<file path="config.mk">
export PLATFORM = asap7
export DESIGN_NAME = mem_access
export DESIGN_NICKNAME = d
export VERILOG_FILES = /design/src/rtl/core_pkg.sv /design/src/rtl/mem_lane.sv /design/src/rtl/mem_access.sv
export SDC_FILE = /design/constraint.sdc
export NUM_CORES = 1
export LEC_CHECK = 0
export BUFFER_PORTS_ARGS = -buffer_cell BUFx2_ASAP7_75t_R
export CORE_UTILIZATION = 56
export CORNER = WC
export CTS_CLUSTER_SIZE = 24
export DETAILED_ROUTE_END_ITERATION = 8
export GPL_TIMING_DRIVEN = 0
export PLACE_DENSITY_LB_ADDON = 0.2
export SLEW_MARGIN = 20
export SYNTH_ARGS = -nofsm -noshare
export SYNTH_HDL_FRONTEND = slang
export SYNTH_SLANG_ARGS = --single-unit
</file>
<file path="constraint.sdc">
# times in ps, capacitances in fF
create_clock -name clk -period 1190 [get_ports clk]
set_input_delay 119 -clock clk [delete_from_list [all_inputs] [get_ports clk]]
set_output_delay 119 -clock clk [all_outputs]
set_load 2 [all_outputs]
</file>
<file path="src/rtl/core_pkg.sv">
// Shared core definitions: micro-op field layout, access sizes, memory FSM states
// and the write-selector bit positions that the write stage also decodes.
package core_pkg;
    localparam int MOP_ACC = 4;
    localparam int MOP_ST  = 3;
    localparam int MOP_UNS = 2;

    localparam logic [1:0] SIZE_B = 2'b00;
    localparam logic [1:0] SIZE_H = 2'b01;
    localparam logic [1:0] SIZE_W = 2'b10;

    localparam int WSEL_REG = 0;
    localparam int WSEL_CSR = 1;
    localparam int WSEL_PC  = 2;
    localparam int WSEL_MEM = 3;

    typedef enum logic [1:0] {IDLE, REQ, WAIT_R, DONE} mem_state_t;

    function automatic logic misaligned(input logic [1:0] size, input logic [1:0] lo);
        return (size == SIZE_H && lo[0]) || (size == SIZE_W && lo != 2'b00);
    endfunction
endpackage

</file>
<file path="src/rtl/mem_lane.sv">
// Byte-lane logic for the memory stage: store replication/strobes and load
// lane extraction with sign or zero extension.
module mem_lane
    import core_pkg::*;
(
    input  logic [1:0]  size,
    input  logic [1:0]  offset,
    input  logic        zext,
    input  logic [31:0] sdata,
    input  logic [31:0] rdata,
    output logic [31:0] wdata,
    output logic [3:0]  wstrb,
    output logic [31:0] ldata
);
    logic [31:0] shifted;

    always_comb begin
        shifted = rdata >> {offset, 3'b000};
        wdata   = sdata;
        wstrb   = 4'b1111;
        ldata   = shifted;
        case (size)
            SIZE_B: begin
                wdata = {4{sdata[7:0]}};
                wstrb = 4'b0001 << offset;
                ldata = {{24{~zext & shifted[7]}}, shifted[7:0]};
            end
            SIZE_H: begin
                wdata = {2{sdata[15:0]}};
                wstrb = 4'b0011 << offset;
                ldata = {{16{~zext & shifted[15]}}, shifted[15:0]};
            end
            default: ;
        endcase
    end
endmodule

</file>
<file path="src/rtl/mem_access.sv">
// Memory stage: issues loads/stores over a req/ready + rvalid bus and hands a
// one-cycle done pulse with the write-back fields to the write stage.
module mem_access
    import core_pkg::*;
(
    input  logic        clk,
    input  logic        rst,
    input  logic        enable,
    input  logic [4:0]  mop,
    input  logic [3:0]  wsel_in,
    input  logic [31:0] pc_in,
    input  logic [31:0] data_in,
    input  logic [31:0] sdata,
    input  logic [4:0]  rd_in,
    output logic        done,
    output logic [3:0]  wselector,
    output logic [31:0] pc,
    output logic [31:0] data,
    output logic [4:0]  rd,
    output logic        misalign,
    output logic        mem_req,
    output logic        mem_we,
    output logic [31:0] mem_addr,
    output logic [31:0] mem_wdata,
    output logic [3:0]  mem_wstrb,
    input  logic        mem_ready,
    input  logic [31:0] mem_rdata,
    input  logic        mem_rvalid
);
    mem_state_t  state, state_nxt;
    logic [4:0]  op_mop;
    logic [3:0]  op_wsel;
    logic [31:0] op_pc, op_addr, op_sdata;
    logic [4:0]  op_rd;
    logic [31:0] lane_wdata, lane_ldata;
    logic [3:0]  lane_wstrb;
    logic        in_mis;

    assign in_mis = misaligned(mop[1:0], data_in[1:0]);

    // Bus fields come straight from the latched op, so they are stable for all of REQ.
    assign mem_req   = (state == REQ);
    assign done      = (state == DONE);
    assign mem_we    = op_mop[MOP_ACC] & op_mop[MOP_ST];
    assign mem_addr  = {op_addr[31:2], 2'b00};
    assign mem_wdata = lane_wdata;
    assign mem_wstrb = mem_we ? lane_wstrb : 4'b0000;

    mem_lane u_lane (
        .size   (op_mop[1:0]),
        .offset (op_addr[1:0]),
        .zext   (op_mop[MOP_UNS]),
        .sdata  (op_sdata),
        .rdata  (mem_rdata),
        .wdata  (lane_wdata),
        .wstrb  (lane_wstrb),
        .ldata  (lane_ldata)
    );

    always_ff @(posedge clk or posedge rst) begin
        if (rst) state <= IDLE;
        else     state <= state_nxt;
    end

    always_comb begin
        state_nxt = state;
        case (state)
            IDLE: if (enable) begin
                if (!mop[MOP_ACC] || in_mis) state_nxt = DONE;
                else                         state_nxt = REQ;
            end
            REQ:    if (mem_ready) state_nxt = op_mop[MOP_ST] ? DONE : WAIT_R;
            WAIT_R: if (mem_rvalid) state_nxt = DONE;
            default: state_nxt = IDLE;
        endcase
    end

    // Output fields only change on the edge into DONE and hold until the next completion.
    always_ff @(posedge clk or posedge rst) begin
        if (rst) begin
            op_mop <= '0; op_wsel <= '0; op_pc <= '0; op_addr <= '0; op_sdata <= '0; op_rd <= '0;
            wselector <= '0; pc <= '0; data <= '0; rd <= '0; misalign <= 1'b0;
        end else begin
            case (state)
                IDLE: if (enable) begin
                    op_mop <= mop; op_wsel <= wsel_in; op_pc <= pc_in;
                    op_addr <= data_in; op_sdata <= sdata; op_rd <= rd_in;
                    if (!mop[MOP_ACC] || in_mis) begin
                        wselector <= (mop[MOP_ACC] && in_mis) ? 4'b0000 : wsel_in;
                        misalign  <= mop[MOP_ACC] && in_mis;
                        pc <= pc_in; data <= data_in; rd <= rd_in;
                    end
                end
                REQ: if (mem_ready && op_mop[MOP_ST]) begin
                    wselector <= op_wsel; misalign <= 1'b0;
                    pc <= op_pc; data <= op_addr; rd <= op_rd;
                end
                WAIT_R: if (mem_rvalid) begin
                    wselector <= op_wsel; misalign <= 1'b0;
                    pc <= op_pc; data <= lane_ldata; rd <= op_rd;
                end
                default: ;
            endcase
        end
    end
endmodule

</file>
Word level (Yosys, flattened, before mapping)
Cells that the tools add are included.
W data, S select, Z words.
{"block": "totals", "reg_bits": 186, "output_inout_bits": 145, "word_cells": 80}
{"block": "op_classes", "n_eq_ne": 11, "shifts": 3, "muxes": 36, "bitwise_logic": 4, "reduce_logical": 14}
{"op": "$mux W32", "count": 8}
{"op": "$pmux W32 S3", "count": 2}
{"op": "$pmux W32 S2", "count": 2}
{"op": "$shr A32 B5 Y32", "count": 1}
{"op": "$mux W4", "count": 6}
{"op": "$mux W5", "count": 4}
{"op": "$pmux W5 S3", "count": 1}
{"op": "$pmux W4 S3", "count": 1}
{"op": "$mux W2", "count": 4}
{"op": "$pmux W4 S2", "count": 1}
{"op": "$eq A2 B1 Y1 const B", "count": 3}
{"op": "$eq A2 B2 Y1 const B", "count": 3}
{"op": "$ne A2 B2 Y1 const B", "count": 3}
{"op": "$pmux W2 S3", "count": 1}
{"op": "$mux W1", "count": 5}
{"op": "$reduce_and A5 Y1", "count": 1}
{"op": "$logic_and A1 B1 Y1", "count": 4}
{"op": "$logic_not A2 Y1", "count": 2}
{"op": "$ne A2 B1 Y1 const B", "count": 2}
{"op": "$shl A1 B2 Y4 const A", "count": 1}
{"op": "$shl A2 B2 Y4 const A", "count": 1}
{"op": "$and A1 B1 Y1", "count": 3}
{"op": "$pmux W1 S3", "count": 1}
{"op": "$reduce_and A3 Y1", "count": 1}
{"op": "other kinds (6)", "count": 7}

Longest topological paths before layout
Gate-level depths: netlist of run 1.
{"block": "depth", "word_depth": 8, "ltp_mapped": 8, "ltp_nobuf": 5}

Cells and area by module
From an unflattened synthesis of run 1, not the netlist that was laid out.
{"block": "hier_totals", "hier_cells": 1323, "hier_area_um2": 167.276}
{"mod": "mem_access", "instances": 1, "cells_per_inst": 1117, "area_each_um2": 148.118, "seq_area_each_um2": 70.509}
{"mod": "mem_lane", "instances": 1, "cells_per_inst": 206, "area_each_um2": 19.158, "seq_area_each_um2": 0.000}

Worst setup path before layout of run 1
No wires, ideal clock.
{"block": "synth_timing", "path_type": "input -> register", "startpoint": "in mop[1]", "endpoint": "reg data[18]", "t_arrival_ps": 411.0, "t_required_ps": 1154.6, "path_slack_ps": 743.6, "cell_stages": 7, "n_path_buf": 2, "cell_sequence": "XOR2x2 AND2x4 OR4x2 NAND2x1 BUFx6f BUFx4f AO221x2"}
{"block": "synth_via", "elab_chain_cells": 6, "word_cells_on_any_way": 8, "classes_between": "3 x eq/ne; 5 x reduce/logical"}
{"element": "start: declaration", "line": "mem_access.sv:9", "source": "input logic [4:0] mop,"}
{"element": "$eq A2 B1 Y1 or $eq A2 B2 Y1 (tied branches)", "line": "core_pkg.sv:20", "source": "return (size == SIZE_H && lo[0]) || (size == SIZE_W && lo != 2'b00);"}
{"element": "$logic_and A1 B1 Y1", "line": "core_pkg.sv:20"}
{"element": "$logic_or A1 B1 Y1 *", "line": "core_pkg.sv:20"}
{"element": "$logic_or A1 B1 Y1 *", "line": "mem_access.sv:88", "source": "if (!mop[MOP_ACC] || in_mis) begin"}
{"element": "$ne A2 B2 Y1 (no source line) *"}
{"element": "$reduce_and A5 Y1 (no source line) *"}
{"element": "end signal: assignment", "line": "mem_access.sv:91", "source": "pc <= pc_in; data <= data_in; rd <= rd_in;"}
{"element": "end signal: assignment", "line": "mem_access.sv:96", "source": "pc <= op_pc; data <= op_addr; rd <= op_rd;"}
{"element": "end signal: assignment", "line": "mem_access.sv:100", "source": "pc <= op_pc; data <= lane_ldata; rd <= op_rd;"}
{"element": "end: declaration", "line": "mem_access.sv:18", "source": "output logic [31:0] data,"}
Every way passes the cells marked *; elsewhere a longest branch is shown, timed or not.
A chain may end at the register's enable or synchronous reset.

Worst setup path after layout of run 1
{"block": "layout_timing", "startpoint": "reg op_addr[0]", "endpoint": "out mem_wstrb[2]"}
{"block": "layout_via", "elab_chain_cells": 3, "word_cells_on_any_way": 4, "classes_between": "2 x shift; 2 x mux"}
{"element": "start: declaration", "line": "mem_access.sv:33", "source": "logic [31:0] op_pc, op_addr, op_sdata;"}
{"element": "start signal: assignment", "line": "mem_access.sv:87", "source": "op_addr <= data_in; op_sdata <= sdata; op_rd <= rd_in;"}
{"element": "$shl A2 B2 Y4 or $shl A1 B2 Y4 (tied branches)", "line": "mem_lane.sv:30, mem_lane.sv:25"}
{"element": "$pmux W4 S2 *", "line": "mem_lane.sv:22", "source": "case (size)"}
{"element": "$mux W4 *", "line": "mem_access.sv:47", "source": "assign mem_wstrb = mem_we ? lane_wstrb : 4'b0000;"}
{"element": "end: declaration", "line": "mem_access.sv:25", "source": "output logic [3:0] mem_wstrb,"}
Marks and branches as above.

==> reports/results.ini, run 1 <==
[synthesis]
syn-instance-count=1234
yosys.cell_types.count=34
synth_warnings=1
ys_ff_latch=186
synth_top_cell_area_share_pct=42.90
yosysMostFrequentCell=DFFASRHQNx1
yosys.area.top_type=DFFASRHQNx1
synthTopCellsByArea=DFFASRHQNx1 43%, OA21x2 9.0%, NAND2x1 8.9%, BUFx2 5.1%, AO21x1 4.8%
synth_area_per_cell_um2=0.1332
async_flop_share_pct=100.0
synth-seq-area-share_pct=42.90
synth_ff_type=DFFASRHQNx1
synth_common_cells=186 x DFFASRHQNx1, 168 x NAND2x1, 145 x OA21x2
syn-cell-area_um2=164.3

[finish]
fillers=1713
regArea_um2=70.51
antennaDiodeCount=0
drive_gt1_share_pct=43.16
fin_nets=1881
area_delta_synth_final_pct=24.96
multi_input_area_um2=76.53

[floorplanning]
core-area_um2=290.3
die_x_um=19.13
ios=292
rows=63
initial_utilization_pct=56.62
die_area_um2=366.0
fp.dieH_um=19.13

[placement]
portBuffers=289
pre_cts_slack_ps=685.9
dp_hpwl_um=3358
routabilityCongestion=0.6083

[cts]
clk_pin_slew_worst_paths_ps=29
cts.sinks=186
cts_resized=0
clockBufferDepth=2
hold_buffers=0
cts_buffers=17
h-tree-depth=4
cts_tree=done
cts-root-buf=BUFx4
clock_latency_ps=130
post-cts-setup-buffer-count=0

[global_route]
grt_first_pass_wirelength_um=6469
grt_max_degree=31
grt_pass1_vias=12420
grt_overflow=0
grt_util_all_layers_pct=14.03

[pwr]
comb_power_share_pct=59.9
p_sw_mw=0.4350
switching_share_pct=40.37
leakage_nw=1995
seq_power_share_pct=28.9
p_int_mw=0.6405
power_density_nw_per_um2=5247
p_clk_share_pct=11.3
ir_drop_mv=2.005

[timing]
finClkSkew_ps=9.787
slew_headroom_pct=68.13
min_period_over_period_pct=54.76
final_hold_viol_count=0
slew_violations=0
rsz0062_at_grt=false
layout_setup_ws_ps=538.4
tightest_slew_ps=102.0
finalSetupViolCount=0
fmax_ghz=1.535
hold_slack_ps=7.327
fin_crit_ps=651.6

[status]
outcome=finished clean

[critical_path]
cp-start-kind=register
arrival_ps=533
setup.worst_path.end_class=primary output
rr_startpoint=state[0]
crit_fanout=10
crit_type=reg2out
regToRegEndpoint=data[5]
r2r_slack_ps=716
crit_required_ps=1071
r2r_cells=7

[detailed_routing]
vias=13540
drc=0
wl_per_cell_um=2.289
wl_m3_um=2042
ant_nets=0
wl_m2_um=1350
finalWirelength_um=4288
wl_m4_um=662
drt-initial-drc-count=381
drt_pass1_iterations=5
viasPerCell=7.229

[worst_hold_path]
hold_class=in2async

[run]
drv_cap=0

[state kept, by name, indices dropped and copies added (netlist names)]
signal / flops
wselector: 4
op_mop: 5
op_addr: 32
rd: 5
op_sdata: 32
misalign: 1
pc: 32
data: 32
op_rd: 5
state: 2
op_pc: 32
op_wsel: 4
[area by class of cell]
cell class                      instances  share of cell area, %
Clock buffer                           20                  1.910
Multi-Input combinational cell        769                  37.26
Buffer                                140                  5.438
Tap cell                              126                  1.789
Inverter                              137                  2.967
Tie cell                              188                  4.004
Sequential cell                       186                  34.33
Timing Repair Buffer                  295                  11.20
Clock inverter                         12                  1.100
[worst max-delay path by stage]
stage / depth (start not counted) / start / endpoint
6_report: 6 / op_addr[0] / mem_wstrb[2]
5_1_grt: 6 / op_addr[0] / mem_wstrb[2]
4_1_cts: 6 / op_addr[0] / mem_wstrb[2]
3_5_place_dp: 8 / mop[0] / data[2]
3_3_place_gp: 2 / rst / op_addr[20]
2_1_floorplan: 1 / rst / data[0]
[logic make-up after synthesis]
| logic type | Yosys count | synth area share (%) |
|---|---|---|
| AOI/OAI and AO/OA | 388 | 26.06 |
| xor gates and xnor gates | 2 | 0.1952 |
| buffers and inverters | 277 | 10.48 |
| DFF | 186 | 42.90 |
| other | 2 | 0.05323 |
| and+or+nand+nor | 379 | 20.32 |
[layer usage]
| layer | global-route usage [%] | share of wire, % | vias to the layer above |
|---|---|---|---|
| M1 | - | - | 4897 |
| M2 | 30.85 | 31 | 7226 |
| M3 | 28.04 | 48 | 1185 |
| M4 | 5.303 | 15 | 229 |
| M5 | 4.975 | 5.4 | 2 |
| M6 | 0 | 0 | 0 |
| M7 | 0 | 0 | - |
[worst max-delay path: stages, from the launching register on]
cell and delay, ps:
DFFASRHQNx1 131, BUFx2 66, BUFx2 58, AO21x1 41
AO21x1 39, AND2x2 32, BUFx2 33
[cells in the final DEF (no fill, tap or decap), types with 39 or more instances in the layout]
master,count
BUFx2,405
DFFASRHQNx1,186
TIEHIx1,186
NAND2x1,168
OA21x2,145
INVx1,132
AO21x1,90
AND3x1,80
OA211x2,63
NOR2x1,46
AND2x2,44
AOI21x1,39
[stage by stage]
stage          util [%]  cells  setup TNS [ps]  power (mW)  cell area, um2
3_5_place_dp      68.63   1841               0      0.9549           199.2
2_1_floorplan         -   1420               0      0.8126           172.5
6_report          70.76   1873               0       1.078           205.4
5_1_grt           70.76   1873               0       1.114           205.4
3_3_place_gp      67.95   1835          -15658      0.9474           197.2
4_1_cts           70.76   1873               0       1.076           205.4
[power by group through the flow]
| stage | clock, mW | sequential (mW) | combinational (mW) |
|---|---|---|---|
| after floorplan | 0 | 0.309 | 0.504 |
| after global placement | 0 | 0.315 | 0.632 |
| after detailed placement | 0 | 0.314 | 0.641 |
| after CTS | 0.121 | 0.311 | 0.643 |
| after global routing | 0.126 | 0.315 | 0.673 |
| final | 0.121 | 0.311 | 0.645 |
Note: power is estimated with default switching activity, not from simulation.
==> run 2, diff against run 1 <==
clock period = 680 ps   (was 1190 ps; I/O delays follow)
==> run 2 against run 1 <==
Against the previous run: final area up 7.6%; sequential power up 75%; largest power group unchanged; critical path type unchanged; sequential cell count unchanged.
==> reports/results.ini, run 2 (synthesis gave the netlist of run 1 again) <==
[timing]
min_period_over_period_pct=89.12
final_hold_viol_count=0
tightest_slew_ps=104.1
setup_tns_ps=0
layout_setup_ws_ps=73.97
finalSetupViolCount=0
rsz0062_at_grt=false
fin_crit_ps=606.0
hold_slack_ps=2.065
finClkSkew_ps=10.38
fmax_ghz=1.650
slew_violations=0
slew_headroom_pct=67.46

[finish]
fin_nets=2097
drive_gt1_share_pct=49.41
layout_commonest_cell=BUFx2
area_delta_synth_final_pct=34.43
fillers=1413
antennaDiodeCount=0
final_cell_mix=623 x BUFx2, 186 x DFFASRHQNx1, 186 x TIEHIx1
post-route-cell-area_um2=220.9

[cts]
h-tree-depth=4
clk_pin_slew_worst_paths_ps=30
cts_resized=0
cts_tree=done
cts_buffers=17
cts.sinks=186
cts-root-buf=BUFx4
clockBufferDepth=2
clock_latency_ps=131

[detailed_routing]
drc=0
viasPerCell=7.030
drt-initial-drc-count=345
ant_nets=0
wl_per_cell_um=2.195
drt_pass1_iterations=4
finalWirelength_um=4585
vias=14690

[critical_path]
arrival_ps=538
path_cells=BUFx2 -> BUFx2 -> AO21x1 -> AO21x1 -> AND2x2 -> BUFx2
setup.worst_path.end_class=primary output
crit_required_ps=612
cp-start-kind=register
cp_top_family=buffers and inverters
cpMostUsedCell=BUFx2
crit_type=reg2out
slowest_stage=DFFASRHQNx1
path_buf_inv=3
max_stage_delay_ps=133
crit_fanout=10

[global_route]
grt_first_pass_wirelength_um=6817
grt_max_degree=49
grt_overflow=0
grt_util_all_layers_pct=14.61
grt_pass1_vias=13310

[floorplanning]
die_area_um2=366.0
ios=292
die_x_um=19.13
initial_utilization_pct=56.62
fp.dieH_um=19.13
rows=63
core-area_um2=290.3

[run]
drv_cap=0

[pwr]
comb_power_share_pct=60.5
ir_drop_mv=3.712
power_density_nw_per_um2=8634
p_clk_share_pct=11.0
leakage_nw=2191
switching_share_pct=40.80
power_mw=1.908
seq_power_share_pct=28.5
p_int_mw=1.127
p_sw_mw=0.7784

[placement]
portBuffers=289
pre_cts_slack_ps=222.6
dp_hpwl_um=3284
routabilityCongestion=0.6118
placed_area_um2=198.8

[status]
outcome=finished clean

[worst_hold_path]
hold_class=in2reg

run 2: power groups by stage:
stage	clock network [mW]	registers, mW	logic (mW)
2_1_floorplan	0	0.538	0.881
3_3_place_gp	0	0.549	1.11
3_5_place_dp	0	0.549	1.12
4_1_cts	0.210	0.543	1.14
5_1_grt	0.217	0.551	1.20
6_report	0.209	0.544	1.15
run 2: final cells by class:
cell class / count / area, um2 / share of cell area (%)
Sequential cell: 186 / 70.51 / 31.91
Clock buffer: 18 / 3.543 / 1.604
Multi-Input combinational cell: 769 / 76.53 / 34.64
Clock inverter: 14 / 2.683 / 1.214
Inverter: 137 / 6.124 / 2.772
Timing Repair Buffer: 511 / 38.48 / 17.42
Buffer: 140 / 11.17 / 5.055
Tap cell: 126 / 3.674 / 1.663
Tie cell: 188 / 8.223 / 3.722
run 2: layer usage:
metal	GRT usage (%)	vias to the layer above	part of all wire [%]	wire (um)
M1	-	5329	-	-
M7	0	-	0	0
M4	4.896	219	15	705
M2	32.42	7740	31	1433
M5	4.359	2	4.2	191
M6	0	0	0	0
M3	30.03	1395	49	2253
run 2: per-stage QoR:
| stage | utilization (%) | std cells |
|---|---|---|
| after CTS | 74.88 | 2040 |
| after global routing | 76.12 | 2089 |
| after detailed placement | 68.50 | 1839 |
| after global placement | 67.95 | 1835 |
| after floorplan | - | 1420 |
| final | 76.12 | 2089 |
run 2: repair_timing:
action / CTS / global route
setup buffers: 0 / 0
endpoints found under the hold margin: 135 / 49
hold buffers: 169 / 49
run 2: tightest hold or removal path: stages:
cell and delay (ps):
BUFx2 21, BUFx2 27, INVx1 10, AO21x1 29
run 2: worst paths after layout:
path	startpoint	to	slack (ps)	cells past startpoint
worst max-delay path	op_addr[0]	mem_wstrb[2]	74	6
worst min-delay path	mem_ready	state[0]	2	4
worst max register to register	op_addr[0]	data[15]	212	6
worst min register to register	pc[11]	pc[11]	83	1
max in group asynchronous	rst	data[10]	543	5
min in group asynchronous	rst	op_pc[0]	8	4
==> run 3, diff against run 2 <==
CORE_ASPECT_RATIO = 0.7   (was unset)
PLACE_DENSITY = 0.9   (was unset)
PLACE_DENSITY_LB_ADDON = unset   (was 0.2)
==> run 3 against run 2 <==
Against the previous run: total power increased by 0.75%; sequential power about the same; critical path depth is 1 higher; critical path type unchanged.
==> reports/results.ini, run 3 (synthesis gave the netlist of run 1 again) <==
[detailed_routing]
drt-initial-drc-count=382
wl_m3_um=2313
finalWirelength_um=4922
drc=0
wl_m4_um=905
wl_per_cell_um=2.374
viasPerCell=7.313
drt_pass1_iterations=4
ant_nets=0
vias=15160
wl_m2_um=1457

[cts]
cts_buffers=17
cts_tree=done
cts-root-buf=BUFx4
post-cts-setup-buffer-count=0
cts.sinks=186
clk_pin_slew_worst_paths_ps=26
h-tree-depth=4
clock_latency_ps=136
clockBufferDepth=2

[global_route]
grt_first_pass_wirelength_um=7355
grt_overflow=0
grt_max_degree=50
grt_util_all_layers_pct=15.95
grt_use_m3_pct=31.34
grt_use_m2_pct=35.36
grt_pass1_vias=13870
use_m4_pct=6.947
busiest_layer=M2

[finish]
fin_nets=2103
final_cell_mix=630 x BUFx2, 186 x DFFASRHQNx1, 186 x TIEHIx1
fin_util_pct=76.71
multi_input_area_um2=76.53
fillers=1341
post-route-cell-area_um2=219.8
regArea_um2=70.51
area_delta_synth_final_pct=33.76
antennaDiodeCount=0
layout_commonest_cell=BUFx2
drive_gt1_share_pct=49.57
final_cells=2073

[pwr]
p_clk_share_pct=10.6
seq_power_share_pct=28.5
comb_power_share_pct=60.9
p_sw_mw=0.7873
ir_drop_mv=3.467
leakage_nw=2188
switching_share_pct=40.96
p_int_mw=1.132
power_density_nw_per_um2=8742

[placement]
routabilityCongestion=0.6519
placed_area_um2=198.1
dp_hpwl_um=3527
pre_cts_slack_ps=221.3
portBuffers=289
placedCellCount=1817

[worst_hold_path]
hold_class=in2async

[timing]
tightest_slew_ps=108.4
fin_crit_ps=598.5
slew_violations=0
final_hold_viol_count=0
layout_setup_ws_ps=81.48
slew_headroom_pct=66.12
rsz0062_at_grt=false
finClkSkew_ps=10.78
finalSetupViolCount=0
fmax_ghz=1.671
setup_tns_ps=0
min_period_over_period_pct=88.02

[floorplanning]
core-area_um2=286.6
initial_utilization_pct=57.35
fp.dieH_um=16.33
die_x_um=22.48
ios=292
rows=52
die_area_um2=367.1

[critical_path]
cp-start-kind=register
setup.worst_path.end_class=primary output
arrival_ps=531
crit_fanout=10
crit_required_ps=612
crit_type=reg2out

[status]
outcome=finished clean

[run]
drv_cap=0

-- run 3: changes by cell type in the layout (fill, tap and decap cells not counted), sizes merged --
cell and delta:
CKINVDC -3, BUF +9
-- run 3: critical path: stages, from the launching register on --
cell,delay [ps]
DFFASRHQNx1,86
BUFx3,44
INVx2,44
BUFx2,68
NAND2x1,20
OA211x2,58
AO21x1,36
BUFx2,36
-- run 3: metrics by stage --
stage,power (mW),hold WS (ps)
6_report,1.922,5.035
5_1_grt,1.977,0.6185
4_1_cts,1.896,0.04290
3_5_place_dp,1.678,84.62
3_3_place_gp,1.659,83.21
2_1_floorplan,1.419,79.66
-- run 3: area by class of cell --
type | instances | area share [%]
multi-input cells | 769 | 34.81
flip-flops and latches | 186 | 32.07
repair buffers | 517 | 17.65
plain buffers | 140 | 5.080
tie cells | 188 | 3.741
inverters | 137 | 2.786
clock buffers | 21 | 1.830
well taps | 104 | 1.379
clock inverters | 11 | 0.6500
-- run 3: layer usage --
layer	part of all wire, %	up-vias
M4	18	272
M1	-	5341
M3	47	1668
M2	30	7875
M5	4.8	2
M7	0.12	-
M6	0	2
-- run 3: worst paths after layout --
path / start / endpoint / slack (ps) / cells past startpoint
max: op_mop[0] / mem_wdata[30] / 81 / 7
min: rst / op_sdata[22] / 5 / 4
max reg2reg: state[0] / data[6] / 209 / 7
min reg2reg: pc[6] / pc[6] / 83 / 1
max in group asynchronous: rst / data[22] / 488 / 6
min in group clk: mem_ready / state[0] / 6 / 4
-- run 3: what timing repair did --
action	CTS	global route
hold buffers	201	23
gates resized for setup	0	0
hold endpoints to repair	143	23
-- run 3: power groups by stage --
stage | Clock, mW | Combinational (mW) | Sequential [mW]
floorplan | 0 | 0.881 | 0.538
global placement | 0 | 1.11 | 0.549
detailed placement | 0 | 1.13 | 0.550
CTS | 0.202 | 1.15 | 0.545
global route | 0.211 | 1.21 | 0.553
finish | 0.203 | 1.17 | 0.547
